==> src/rtl/ternary_sum_pkg.sv <==
// ---------------------------------------------------------------------------
// ternary_sum_pkg
// Shared types and constants for the ternary_sum_nine streaming sequencer.
//   ts_state_t : sequencer FSM state encoding
//   ts_tag_t   : one entry of the adder-latency tag pipe
//   NLANES     : adder input lanes per group
//   LAT        : adder latency in cycles (lanes stable in t -> result in t+LAT)
//   IDX_W      : width of the lane write index
// ---------------------------------------------------------------------------
package ternary_sum_pkg;

    typedef enum logic [2:0] {
        IDLE,
        FILL,
        ISSUE,
        DRAIN,
        DONE
    } ts_state_t;

    localparam int NLANES = 9;
    localparam int LAT    = 2;
    localparam int IDX_W  = 4;

    typedef struct packed {
        logic v;
        logic last;
    } ts_tag_t;

endpackage

==> src/rtl/ternary_sum_nine.sv <==
// ---------------------------------------------------------------------------
// ternary_sum_nine
// Two-stage pipelined nine-input adder built from 3-input adders.
// Stage 1 registers three partial sums of three lanes each; stage 2 registers
// the sum of the partials. Inputs present in cycle t appear on o_o in t+2.
// Ports:
//   clk_i      clock
//   rst_n_i    synchronous active-low reset (clears pipeline registers)
//   i0_i..i8_i WIDTH-bit operands
//   o_o        WIDTH+4-bit sum (9*(2^WIDTH-1) always fits)
// ---------------------------------------------------------------------------
module ternary_sum_nine #(
    parameter int WIDTH = 16
) (
    input  logic             clk_i,
    input  logic             rst_n_i,
    input  logic [WIDTH-1:0] i0_i,
    input  logic [WIDTH-1:0] i1_i,
    input  logic [WIDTH-1:0] i2_i,
    input  logic [WIDTH-1:0] i3_i,
    input  logic [WIDTH-1:0] i4_i,
    input  logic [WIDTH-1:0] i5_i,
    input  logic [WIDTH-1:0] i6_i,
    input  logic [WIDTH-1:0] i7_i,
    input  logic [WIDTH-1:0] i8_i,
    output logic [WIDTH+3:0] o_o
);

    logic [WIDTH+1:0] p0_q, p1_q, p2_q;
    logic [WIDTH+3:0] o_q;

    function automatic logic [WIDTH+1:0] sum3(input logic [WIDTH-1:0] a,
                                             input logic [WIDTH-1:0] b,
                                             input logic [WIDTH-1:0] c);
        return (WIDTH+2)'(a) + (WIDTH+2)'(b) + (WIDTH+2)'(c);
    endfunction

    always_ff @(posedge clk_i) begin
        if (!rst_n_i) begin
            p0_q <= '0;
            p1_q <= '0;
            p2_q <= '0;
            o_q  <= '0;
        end else begin
            p0_q <= sum3(i0_i, i1_i, i2_i);
            p1_q <= sum3(i3_i, i4_i, i5_i);
            p2_q <= sum3(i6_i, i7_i, i8_i);
            o_q  <= (WIDTH+4)'(p0_q) + (WIDTH+4)'(p1_q) + (WIDTH+4)'(p2_q);
        end
    end

    assign o_o = o_q;

endmodule

==> src/rtl/ternary_sum_stream_ctrl.sv <==
// ---------------------------------------------------------------------------
// ternary_sum_stream_ctrl
// Packs an in_valid/in_ready word stream into groups of nine lanes, issues
// each group to a pipelined ternary_sum_nine adder, and accumulates the group
// sums. A vector ends at the word flagged by in_last; its total and word
// count are then offered on out_valid/out_ready.
//
// Handshakes: a transfer happens on a rising edge where valid && ready are
// both high; the producer holds data stable while valid && !ready, and the
// DUT holds out_data/out_count stable while out_valid && !out_ready.
//
// Ports:
//   clk, rst_n            clock, synchronous active-low reset
//   in_data/in_valid/in_last/in_ready   input word stream
//   out_data/out_count/out_valid/out_ready   per-vector result
//   busy                  FSM not idle or an adder result still in flight
//   out_ovf               sticky accumulator carry-out (SUM_OVERFLOW_EN only)
//
// Configuration macro: SUM_OVERFLOW_EN adds out_ovf and its carry logic;
// without it the accumulator wraps silently.
// ---------------------------------------------------------------------------
module ternary_sum_stream_ctrl
    import ternary_sum_pkg::*;
#(
    parameter int WIDTH = 16,
    parameter int ACC_W = WIDTH + 12,
    parameter int CNT_W = 16
) (
    input  logic             clk,
    input  logic             rst_n,
    input  logic [WIDTH-1:0] in_data,
    input  logic             in_valid,
    input  logic             in_last,
    output logic             in_ready,
    output logic [ACC_W-1:0] out_data,
    output logic [CNT_W-1:0] out_count,
    output logic             out_valid,
    input  logic             out_ready,
    output logic             busy
`ifdef SUM_OVERFLOW_EN
    ,
    output logic             out_ovf
`endif
);

    ts_state_t         state_q;
    logic [IDX_W-1:0]  idx_q;
    logic              grp_last_q;
    logic [WIDTH-1:0]  lane_q [NLANES];
    ts_tag_t           tag_q [LAT];
    logic [ACC_W-1:0]  acc_q;
    logic [CNT_W-1:0]  count_q;
    logic              out_valid_q;

    logic              accept;
    logic              tag_busy;
    ts_tag_t           tag_exit;
    logic [WIDTH+3:0]  add_o;
    logic [ACC_W-1:0]  acc_d;
    logic [CNT_W-1:0]  count_d;

    // Words are only taken while collecting; reset forces ready low.
    assign in_ready = rst_n && ((state_q == IDLE) || (state_q == FILL));
    assign accept   = in_valid && in_ready;

    // The oldest tag lines up with the adder output of its group.
    assign tag_exit = tag_q[LAT-1];

    always_comb begin
        tag_busy = 1'b0;
        for (int i = 0; i < LAT; i++) begin
            tag_busy = tag_busy | tag_q[i].v;
        end
    end

    // Word count saturates instead of wrapping.
    assign count_d = (count_q == {CNT_W{1'b1}}) ? count_q : count_q + CNT_W'(1);

`ifdef SUM_OVERFLOW_EN
    logic [ACC_W:0] acc_sum;
    logic           ovf_q;
    assign acc_sum = {1'b0, acc_q} + (ACC_W+1)'(add_o);
    assign acc_d   = acc_sum[ACC_W-1:0];
    assign out_ovf = ovf_q;
`else
    assign acc_d   = acc_q + ACC_W'(add_o);
`endif

    ternary_sum_nine #(
        .WIDTH (WIDTH)
    ) u_add (
        .clk_i   (clk),
        .rst_n_i (rst_n),
        .i0_i    (lane_q[0]),
        .i1_i    (lane_q[1]),
        .i2_i    (lane_q[2]),
        .i3_i    (lane_q[3]),
        .i4_i    (lane_q[4]),
        .i5_i    (lane_q[5]),
        .i6_i    (lane_q[6]),
        .i7_i    (lane_q[7]),
        .i8_i    (lane_q[8]),
        .o_o     (add_o)
    );

    always_ff @(posedge clk) begin
        if (!rst_n) begin
            state_q     <= IDLE;
            idx_q       <= '0;
            grp_last_q  <= 1'b0;
            acc_q       <= '0;
            count_q     <= '0;
            out_valid_q <= 1'b0;
            for (int i = 0; i < NLANES; i++) begin
                lane_q[i] <= '0;
            end
            // Clearing the tags drops any adder result still in flight.
            for (int i = 0; i < LAT; i++) begin
                tag_q[i] <= '0;
            end
`ifdef SUM_OVERFLOW_EN
            ovf_q       <= 1'b0;
`endif
        end else begin
            // Tag pipe: a tag enters on the ISSUE cycle and exits LAT later.
            if (state_q == ISSUE) begin
                tag_q[0] <= '{v: 1'b1, last: grp_last_q};
            end else begin
                tag_q[0] <= '0;
            end
            for (int i = 1; i < LAT; i++) begin
                tag_q[i] <= tag_q[i-1];
            end

            // Background accumulation of completed groups.
            if (tag_exit.v) begin
                acc_q <= acc_d;
`ifdef SUM_OVERFLOW_EN
                ovf_q <= ovf_q | acc_sum[ACC_W];
`endif
            end

            case (state_q)
                IDLE: begin
                    acc_q       <= '0;
                    count_q     <= '0;
                    out_valid_q <= 1'b0;
`ifdef SUM_OVERFLOW_EN
                    ovf_q       <= 1'b0;
`endif
                    if (accept) begin
                        lane_q[0]  <= in_data;
                        idx_q      <= IDX_W'(1);
                        count_q    <= CNT_W'(1);
                        grp_last_q <= in_last;
                        state_q    <= in_last ? ISSUE : FILL;
                    end
                end
                FILL: begin
                    if (accept) begin
                        lane_q[idx_q] <= in_data;
                        idx_q         <= idx_q + IDX_W'(1);
                        count_q       <= count_d;
                        if ((idx_q == IDX_W'(NLANES - 1)) || in_last) begin
                            grp_last_q <= in_last;
                            state_q    <= ISSUE;
                        end
                    end
                end
                ISSUE: begin
                    // Lanes were sampled by the adder this cycle; zero them so
                    // a short next group is zero-padded.
                    for (int i = 0; i < NLANES; i++) begin
                        lane_q[i] <= '0;
                    end
                    idx_q   <= '0;
                    state_q <= grp_last_q ? DRAIN : FILL;
                end
                DRAIN: begin
                    if (tag_exit.v && tag_exit.last) begin
                        out_valid_q <= 1'b1;
                        state_q     <= DONE;
                    end
                end
                DONE: begin
                    if (out_ready) begin
                        out_valid_q <= 1'b0;
`ifdef SUM_OVERFLOW_EN
                        ovf_q       <= 1'b0;
`endif
                        state_q     <= IDLE;
                    end
                end
                default: begin
                    state_q <= IDLE;
                end
            endcase
        end
    end

    assign out_data  = acc_q;
    assign out_count = count_q;
    assign out_valid = out_valid_q;
    assign busy      = (state_q != IDLE) || tag_busy;

endmodule

==> config.mk <==
export PLATFORM = ihp-sg13g2
export DESIGN_NAME = ternary_sum_stream_ctrl
export DESIGN_NICKNAME = d
export VERILOG_FILES = /design/src/rtl/ternary_sum_pkg.sv /design/src/rtl/ternary_sum_nine.sv /design/src/rtl/ternary_sum_stream_ctrl.sv
export SDC_FILE = /design/constraint.sdc
export NUM_CORES = 1
export LEC_CHECK = 0
export BUFFER_PORTS_ARGS = -buffer_cell sg13g2_buf_2
export CAP_MARGIN = 20
export CORE_UTILIZATION = 44
export DETAILED_ROUTE_END_ITERATION = 10
export HOLD_SLACK_MARGIN = 0.05
export PLACE_DENSITY = 0.72
export SLEW_MARGIN = 20
export SYNTH_ARGS = -nofsm -noshare
export SYNTH_HDL_FRONTEND = slang
export SYNTH_SLANG_ARGS = --single-unit
==> constraint.sdc <==
create_clock -name clk -period 3.93 [get_ports clk]
set_input_delay 0.9825 -clock clk [delete_from_list [all_inputs] [get_ports clk]]
set_output_delay 0.9825 -clock clk [all_outputs]
set_load 0.01 [all_outputs]
==> flow_summary_export.csv, run 1 <==
group,metric,value,unit
status,status,"finished clean",
grt,grt_pass1_wl,96500,microns
clock_network,clock_path_buffers,3,
timing,fin_crit_sh,89.5,%
logic_synthesis,ys_warn_count,1,
clock_network,postCtsSetupRepairBufs,0,
timing,postLayoutSetupSlackWorst,414,ps
grt,grt_max_degree,9,
place,place_congestion,0.474,
floorplan,io_pins,68,
route,wl,60500,microns
finish,syn_to_final_growth,8.38,%
pwr,p_per_area,194,nW/um^2
route,wire_per_inst,22.3,microns
timing,hold_violations,0,
clock_network,htree_num_levels,3,
clock_network,ctsRootBufferMaster,"buf_16",
place,dp_worst_setup_slack,519,ps
place,dp_hpwl,47900,microns
floorplan,die_w,317,microns
run,cap_violations,0,
timing,setup_viol,0,
timing,worst_slew_pin_slew,574,ps
setup_path,crit_type,"flip-flop to flip-flop",
floorplan,die_h,317,microns
finish,drive_gt1_share,5.46,%
logic_synthesis,synthFlopType,"dfrbpq_1",
finish,num_antenna_cells,0,
finish,nets,2728,
logic_synthesis,ys_seq_area_share,38.6,%
timing,rsz0062_at_grt,"no",
setup_path,end_kind,"flip-flop",
setup_path,crit_path_max_fanout,7,
grt,grt_use_total,7.85,%
timing,max_freq,284,MHz
clock_network,cts_buffers,44,
place,io_buffer_count,67,
logic_synthesis,synth-compound-area-share,13.9,%
clock_network,cts_resized,0,
floorplan,nWellTaps,0,
floorplan,initial_core_util,44.4,%
logic_synthesis,synthCells,2539,
route,post-route-drc-count,0,
finish,n_fill_cell,4629,
logic_synthesis,yosys_register_bits,275,
grt,antenna_found_initial,0,
route,vias,16400,
clock_network,cts.sink_count,275,
pwr,power.leakage,2730,nW
logic_synthesis,yosysUniqueCellTypes,41,
pwr,ir_drop,3.60,mV
timing,tns,0,ps
floorplan,num_rows,74,
grt,grt_pass1_vias,15500,
timing,relSlewSlack,77.1,%
worst_hold_path,hp-class,"flip-flop to flip-flop",
setup_path,worstPathRequired,4080,ps
setup_path,crit_arrival,3670,ps
timing,fanout_violations,0,
setup_path,start_kind,"flip-flop",
clock_network,cts_tree,"built",
logic_synthesis,synth-xor-area-share,11.2,%
clock_network,cts-hold-fix-buffers,0,
clock_network,clk_pin_slew,30,ps
route,ant_nets,0,
route,viasPerCell,6.04,
route,drt_pass1_iterations,5,
clock_network,clk_latency,270,ps
logic_synthesis,synth-simple-area-share,26.4,%
timing,min_period,3520,ps
logic_synthesis,synth_comb_area_leader,"simple AND/OR/NAND/NOR gates",
logic_synthesis,avgSynthCellArea,13.7,sq um
timing,maxSlewViolCount,0,
logic_synthesis,synth_mux_area_share,0.260,%
timing,skew,6.28,ps
grt,grt_overflow,0,
logic_synthesis,synthesis.area,34900,sq um
floorplan,dieArea,100000,sq um
route,drt_iter0_drc,989,
floorplan,core,78700,sq um
timing,holdWs,266,ps
[registers in the layout, indices dropped and copies added, names as in the netlist]
register,flops
out_count,16
grp_last_q,1
out_data,28
lane_q,144
out_valid,1
u_add.p0_q,18
idx_q,4
state_q,3
u_add.p2_q,18
u_add.p1_q,18
tag_q,4
u_add.o_o,20
[cell type report]
class / count / area (sq um) / area share, %
inverter: 97 / 528 / 1.40
tie: 275 / 2000 / 5.28
multi-input combinational: 1827 / 18100 / 47.8
sequential: 275 / 13500 / 35.6
timing repair buffer: 187 / 1490 / 3.93
clock buffer: 50 / 2270 / 5.99
[power breakdown]
group	switching [mW]	total, mW	internal (mW)
Clock	0.890	2.74	1.85
Sequential	0.0585	3.96	3.90
Combinational	0.424	0.635	0.210
Total	1.37	7.34	5.96
[Yosys cell counts (2+ instances only)]
library cell,count,area share [%]
and3_2,4,0.15
mux2_1,5,0.26
nor3_1,57,1.5
o21ai_1,268,7.0
and4_1,4,0.17
buf_4,26,1.1
a21oi_1,104,2.7
buf_2,30,0.78
or2_2,3,0.094
a221oi_1,40,1.7
dfrbpq_1,275,39
nor4_1,40,1.2
nor2b_1,16,0.42
nand2b_1,28,0.73
nand3_1,162,4.2
a21o_2,2,0.083
nor3_2,3,0.14
buf_1,276,5.7
nor4_2,4,0.25
buf_8,7,0.47
or2_1,48,1.2
a21o_1,39,1.4
a21oi_2,2,0.083
nand4_1,32,1.0
inv_1,97,1.5
nor2_2,4,0.12
nand3b_1,24,0.87
xor2_1,83,3.5
a22oi_1,32,0.99
nor2_1,259,5.4
nand2_1,275,5.7
and3_1,19,0.69
or3_1,15,0.55
xnor2_1,187,7.8
and4_2,2,0.094
and2_1,56,1.5
or4_1,7,0.29
[critical path: stages, from the launching register on]
cell and delay [ps]:
dfrbpq_1 230, a22oi_1 120, or3_1 140, and3_2 180, nor2_2 60, a221oi_1 270, nor4_1 110, nor3_1 350
xnor2_1 380, nand3_1 150, a22oi_1 130, nor3_2 70, a221oi_1 170, o21ai_1 200, a22oi_1 220, nand3_1 260
nor2_2 130, or3_1 120, and3_1 100
[kinds of logic (layout without fill, tap and decap cells)]
family | Yosys count | count (layout)
and+or+nand+nor | 1065 | 1065
AOI/OAI and AO/OA | 487 | 487
buffers and inverters | 436 | 334
DFF | 275 | 275
xor gates and xnor gates | 270 | 270
muxes | 5 | 5
other | 1 | 275
[metrics by stage]
step / total power, mW / area [sq um] / cells / utilization, %
finish: 7.34 / 37800 / 2711 / 48.1
global route: 7.56 / 37800 / 2711 / 48.1
CTS: 7.37 / 37800 / 2711 / 48.1
detailed placement: 4.62 / 35600 / 2661 / 45.2
global placement: 4.60 / 35600 / 2661 / 45.2
floorplan: 4.47 / 36900 / 2813 / -
[layout by cell type (no fill, tap or decap), types with 4 or more instances in the layout]
master    instances
a22oi_1          32
nand2_1         275
a21oi_1         104
nand2b_1         28
inv_1            97
nor2b_1          16
buf_1           116
o21ai_1         268
nor3_1           57
and2_1           56
and4_1            4
nand3b_1         24
a21o_1           39
nand3_1         162
a221oi_1         40
or2_1            48
mux2_1            5
buf_2            71
xnor2_1         187
dfrbpq_1        275
buf_16           50
nor2_1          259
and3_2            4
or3_1            15
and3_1           19
tiehi           275
nor2_2            4
xor2_1           83
or4_1             7
nor4_1           40
nand4_1          32
nor4_2            4
[path summary, 6_finish.rpt]
kind                                   start              to  slack, ps  cells after the start
worst max-delay path            lane_q[4][0]  u_add.p1_q[16]        410                     18
worst min register to register   tag_q[0][0]     tag_q[0][2]        270                      1
worst min-delay path             tag_q[0][0]     tag_q[0][2]        270                      1
worst max register to register  lane_q[4][0]  u_add.p1_q[16]        410                     18
[routing by layer]
layer,up-vias,global-route usage (%),wire [microns]
Metal4,4,0.141,2100
Metal5,-,0,13
Metal1,8653,-,-
Metal2,7279,20.0,33000
Metal3,436,12.0,25400
(Power assumes the default switching activity.)
==> inputs of run 2 (changes only) <==
--- a/config.mk
+++ b/config.mk
@@ -12,3 +12,3 @@
 export HOLD_SLACK_MARGIN = 0.05
-export PLACE_DENSITY = 0.72
+export PLACE_DENSITY = 0.74
 export SLEW_MARGIN = 20
==> constraint.sdc (replaced) <==
create_clock -name clk -period 3.1 [get_ports clk]
set_input_delay 0.62 -clock clk [delete_from_list [all_inputs] [get_ports clk]]
set_output_delay 0.62 -clock clk [all_outputs]
set_load 0.01 [all_outputs]
==> run 2 against run 1 <==
  * Fmax up 7.4%
  * Count of clock-buffer cells in the layout unchanged
  * Clock skew up 0.84 ps
  * Sequential cell count unchanged
  * Wire length up 3.3%
  * Critical path type unchanged
  * Critical path depth up 14
  * The flow now finishes with violations (negative setup slack)
  * Sequential share of layout area down 1.3 points
  * Non-clock buffer count up 155
==> flow_summary_export.csv, run 2 (same netlist as run 1, synthesis figures left out) <==
group,metric,value,unit
setup_path,r2r_cells,32,
timing,relSlewSlack,80.4,%
setup_path,crit_top_cell,"buf_1",
place,io_buffer_count,67,
clock_network,cts_tree,"built",
place,place_area,35800,sq um
clock_network,htree_num_levels,3,
pwr,p_per_area,237,nW/um^2
pwr,power.leakage,2660,nW
place,dp_hpwl,47600,microns
finish,n_fill_cell,4501,
floorplan,num_rows,74,
grt,grt_pass1_wl,96000,microns
grt,grt_use_total,7.78,%
floorplan,core,78700,sq um
timing,tns,-554,ps
grt,antenna_found_initial,0,
pwr,ir_drop,5.96,mV
floorplan,io_pins,68,
timing,hold_violations,0,
timing,holdWs,260,ps
timing,rsz0062_at_grt,"yes",
finish,num_antenna_cells,0,
timing,fin_crit_sh,106,%
route,wl,62500,microns
pwr,power_frac_clock,37.2,%
floorplan,dieArea,100000,sq um
setup_path,critPathSlowestCell,"xnor2_1",
timing,setup_viol,4,
route,drt_iter0_drc,1109,
setup_path,r2r-end,"u_add.p2_q[8]",
setup_path,r2r_setup_slack,-170,ps
setup_path,worstPathRequired,3250,ps
clock_network,cts-hold-fix-buffers,0,
setup_path,startpoint,"lane_q[6][0]",
setup_path,start_kind,"flip-flop",
route,drt_pass1_iterations,7,
setup_path,critPathCapture,"u_add.p2_q[8]",
setup_path,max_stage_delay,250,ps
finish,syn_to_final_growth,12.7,%
route,viasPerCell,6.02,
floorplan,nWellTaps,0,
finish,nets,2883,
finish,largest_reg_flops,144,
status,failed_checks,"negative setup slack",
route,post-route-drc-count,0,
place,dp_worst_setup_slack,-143,ps
clock_network,clock_path_buffers,3,
setup_path,cp_top_family,"buffers and inverters",
timing,fanout_violations,0,
setup_path,crit_cells,32,
grt,grt_max_degree,9,
grt,grt_pass1_vias,15600,
floorplan,die_h,317,microns
timing,skew,7.12,ps
clock_network,clk_latency,270,ps
place,place_congestion,0.476,
finish,top_register,"lane_q",
finish,drive_gt1_share,7.99,%
finish,final_common_cell,"tiehi",
route,ant_nets,0,
finish,mostFrequentLayoutCells,"tiehi (275), nand2_1 (273), o21ai_1 (268), dfrbpq_1 (262), nor2_1 (253)",
timing,max_freq,305,MHz
timing,postLayoutSetupSlackWorst,-173,ps
finish,stdcell_area,39300,sq um
pwr,power_switching,1.74,mW
pwr,seqPwrFrac,53.9,%
worst_hold_path,hold_path_depth,1,
setup_path,crit_type,"flip-flop to flip-flop",
floorplan,initial_core_util,44.4,%
grt,grt_overflow,0,
pwr,combinationalPowerShare,8.9,%
pwr,swShare,18.7,%
setup_path,worst-path-buf-inv,21,
timing,maxSlewViolCount,0,
pwr,p_int,7.58,mW
clock_network,cts_buffers,44,
setup_path,rr_startpoint,"lane_q[6][0]",
route,wire_per_inst,21.8,microns
route,vias,17200,
status,status,"finished, violations left",
worst_hold_path,hp-class,"flip-flop to flip-flop",
clock_network,ctsRootBufferMaster,"buf_16",
run,cap_violations,0,
setup_path,crit_path_max_fanout,6,
clock_network,cts.sink_count,275,
floorplan,die_w,317,microns
timing,min_period,3270,ps
clock_network,clk_pin_slew,30,ps
setup_path,crit_arrival,3420,ps
pwr,power,9.32,mW
setup_path,end_kind,"flip-flop",
timing,worst_slew_pin_slew,493,ps
==> run 2: changes by cell type in the layout (fill, tap and decap cells not counted), sizes merged <==
cell | previous run | this run
buf | 237 | 392
==> run 2: power groups by stage <==
stage | clock (mW) | sequential, mW | combinational [mW]
6_report | 3.46 | 5.03 | 0.833
5_1_grt | 3.64 | 5.03 | 0.937
4_1_cts | 3.51 | 5.02 | 0.811
3_5_place_dp | 0 | 5.06 | 0.805
3_3_place_gp | 0 | 5.06 | 0.787
2_1_floorplan | 0 | 5.01 | 0.663
==> run 2: area by class of cell <==
cell class / instances / area (sq um) / share of cell area, %
multi-input combinational: 1827 / 18300 / 46.6
sequential: 275 / 13500 / 34.3
timing repair buffer: 342 / 2690 / 6.85
clock buffer: 50 / 2270 / 5.77
tie: 275 / 2000 / 5.07
inverter: 97 / 532 / 1.35
==> run 2: stage by stage <==
stage	utilization (%)	instances
after detailed placement	45.6	2694
after CTS	48.8	2775
after global placement	45.6	2694
final	50.0	2866
after floorplan	-	2813
after global routing	50.0	2866
==> run 2: metal layers <==
metal	GRT usage [%]	vias to the layer above	wire [microns]
Metal3	11.9	631	25700
Metal5	0	-	13
Metal1	-	8984	-
Metal2	19.7	7620	33500
Metal4	0.290	4	3220
==> run 2: repair_timing <==
action | 4_1_cts | 5_1_grt
setup buffers | 31 | 92
gates resized for setup | 6 | 54
pin swaps | 21 | 112
setup endpoints to repair | 5 | 21
==> run 2: how the worst min path moves through the flow <==
| stage | slack [ps] | startpoint | end |
|---|---|---|---|
| floorplan | 250 | tag_q[0][0] | tag_q[0][2] |
| global placement | 250 | tag_q[0][0] | tag_q[0][2] |
| detailed placement | 250 | tag_q[0][0] | tag_q[0][2] |
| CTS | 260 | tag_q[0][0] | tag_q[0][2] |
| global route | 280 | tag_q[0][0] | tag_q[0][2] |
| finish | 260 | tag_q[0][0] | tag_q[0][2] |
==> inputs of run 3 (changes only) <==
- ABC_AREA: default -> 1
- CORE_UTILIZATION: 44 -> 54
- PLACE_DENSITY: 0.74 -> 0.87
==> run 3 against run 2 <==
  * Utilization grew 13 points
  * Synthesized cell count decreased by 16%
  * Worst setup slack better by 500 ps
  * Highest routed layer unchanged
  * Largest power group unchanged
  * Sequential share of layout area is 5.7 points higher
  * Total power up 1.2%
  * Combinational power rose by 28%
  * Global-route usage is 1.5 points higher
  * The run now ends clean
  * Non-clock buffer count down 211
  * Worst hold slack lost 3.8 ps
  * First-iteration DRC count down 19%
  * Register-to-register slack improved by 500 ps
  * Cell count down 12%
==> flow_summary_export.csv, run 3 <==
group,metric,value,unit
status,status,"finished clean",
logic_synthesis,yosys.area.top_type_share,46.0,%
timing,skew,10.1,ps
floorplan,dieArea,71800,sq um
timing,fin_crit_sh,89.6,%
timing,postLayoutSetupSlackWorst,322,ps
clock_network,cts_tree,"built",
setup_path,r2r-end,"out_count[4]",
setup_path,worstPathRequired,3280,ps
logic_synthesis,synthTopCellsByCount,"nand2_1 (519), dfrbpq_1 (275), o21ai_1 (240)",
finish,syn_to_final_growth,14.8,%
place,dp_worst_setup_slack,472,ps
floorplan,nWellTaps,0,
logic_synthesis,synth_most_common_cell,"nand2_1",
timing,fanout_violations,0,
timing,max_freq,360,MHz
run,cap_violations,0,
clock_network,ctsRootBufferMaster,"buf_8",
grt,grt_max_degree,9,
clock_network,cts.sink_count,275,
pwr,p_per_area,280,nW/um^2
floorplan,num_rows,61,
floorplan,die_h,268,microns
place,place_area,31600,sq um
timing,min_period,2780,ps
finish,largest_reg_flops,144,
grt,antenna_found_initial,0,
setup_path,critPathCapture,"out_count[4]",
logic_synthesis,synthesis.area,29300,sq um
timing,hold_violations,0,
clock_network,cts_buffers,44,
finish,final_common_cell,"nand2_1",
floorplan,initial_core_util,54.7,%
route,drt_pass1_iterations,7,
clock_network,htree_num_levels,3,
setup_path,end_kind,"flip-flop",
logic_synthesis,yosysUniqueCellTypes,33,
timing,relSlewSlack,83.4,%
grt,grt_pass1_vias,13200,
logic_synthesis,avgSynthCellArea,13.7,sq um
logic_synthesis,yosys_register_bits,275,
setup_path,r2r_cells,31,
timing,rsz0062_at_grt,"no",
setup_path,start_kind,"flip-flop",
grt,grt_overflow,0,
place,dp_hpwl,40200,microns
setup_path,crit_arrival,2950,ps
timing,worst_slew_pin_slew,417,ps
finish,utilization,62.8,%
setup_path,rr_startpoint,"out_count[0]",
setup_path,r2r_setup_slack,320,ps
setup_path,critPathSlowestCell,"dfrbpq_1",
route,post-route-drc-count,0,
finish,nets,2527,
setup_path,crit_top_cell,"nor2_1",
finish,top_register,"lane_q",
timing,maxSlewViolCount,0,
logic_synthesis,synthFlopType,"dfrbpq_1",
setup_path,crit_path_max_fanout,7,
floorplan,die_w,268,microns
route,wire_per_inst,20.4,microns
clock_network,cts-hold-fix-buffers,0,
clock_network,clk_pin_slew,30,ps
grt,grt_use_total,9.25,%
logic_synthesis,ys_seq_area_share,46.0,%
clock_network,clk_latency,300,ps
finish,stdcell_area,33700,sq um
finish,num_antenna_cells,0,
floorplan,io_pins,68,
timing,tns,0,ps
finish,drive_gt1_share,8.53,%
place,io_buffer_count,67,
route,vias,13900,
clock_network,postCtsSetupRepairBufs,0,
grt,grt_pass1_wl,82600,microns
clock_network,clock_path_buffers,3,
route,wl,51200,microns
pwr,ir_drop,10.4,mV
clock_network,cts_resized,0,
logic_synthesis,synthCells,2135,
setup_path,max_stage_delay,220,ps
finish,instances_no_fill,2510,
worst_hold_path,hp-class,"flip-flop to flip-flop",
place,place_congestion,0.493,
timing,setup_viol,0,
pwr,power,9.43,mW
logic_synthesis,ys_warn_count,1,
setup_path,startpoint,"out_count[0]",
finish,mostFrequentLayoutCells,"nand2_1 (519), dfrbpq_1 (275), tiehi (275), o21ai_1 (240), inv_1 (214)",
pwr,power.leakage,1450,nW
place,placed_cells,2460,
logic_synthesis,synth.largest_area_cell,"dfrbpq_1",
timing,holdWs,257,ps
logic_synthesis,synth_area_leaders,"dfrbpq_1 (46%), nand2_1 (13%), o21ai_1 (7.4%)",
route,ant_nets,0,
floorplan,core,53600,sq um
setup_path,crit_type,"flip-flop to flip-flop",
route,viasPerCell,5.52,
route,drt_iter0_drc,901,
==> run 3: changes by cell type after synthesis, sizes merged, moves of 43 or more <==
cell | previous run | this run
nand2 | 276 | 589
buf | 339 | 80
nor4 | 44 | 0
xnor2 | 187 | 62
nor2 | 263 | 159
nand2b | 29 | 74
nor2b | 16 | 59
and2 | 57 | 11
inv | 97 | 223
nand3 | 162 | 99
==> run 3: layout make-up <==
cell class | instances | area [sq um]
Fill cell | 2658 | 19900
Multi-Input combinational cell | 1556 | 13800
Sequential cell | 275 | 13500
Clock buffer | 50 | 2070
Tie cell | 275 | 2000
Inverter | 223 | 1240
Timing Repair Buffer | 131 | 1070
==> run 3: logic make-up after synthesis <==
kind of cell | after synthesis | share of synthesized area [%]
AOI/OAI and AO/OA | 364 | 11.4
xor gates and xnor gates | 117 | 5.79
buffers and inverters | 303 | 6.90
DFF | 275 | 46.0
other | 1 | 0.0248
and+or+nand+nor | 1075 | 30.0
==> run 3: how the worst min path moves through the flow <==
stage / from / endpoint / depth (start not counted) / slack [ps]
2_1_floorplan: tag_q[0][0] / tag_q[0][2] / 2 / 240
3_3_place_gp: tag_q[0][0] / tag_q[0][2] / 2 / 250
3_5_place_dp: tag_q[0][0] / tag_q[0][2] / 2 / 250
4_1_cts: tag_q[0][0] / tag_q[0][2] / 2 / 260
5_1_grt: tag_q[0][0] / tag_q[0][2] / 2 / 280
6_report: tag_q[0][0] / tag_q[0][2] / 2 / 260
==> run 3: layer usage <==
| layer | routed length, microns | vias to the layer above | global-route usage, % |
|---|---|---|---|
| Metal1 | - | 7451 | - |
| Metal2 | 28900 | 5963 | 25.1 |
| Metal3 | 19500 | 451 | 12.8 |
| Metal4 | 2760 | 2 | 0.431 |
| Metal5 | 18 | - | 0 |
==> run 3: power breakdown <==
part	internal [mW]	total [mW]	switching [mW]
logic	0.341	1.07	0.728
registers	5.09	5.18	0.0953
clock network	2.13	3.18	1.05
==> run 3: critical path: cells and delay by family, from the launching register on <==
family | cells | cell delay (ps)
buf+inv | 13 | 950
simple gates | 18 | 1480
flops | 1 | 220
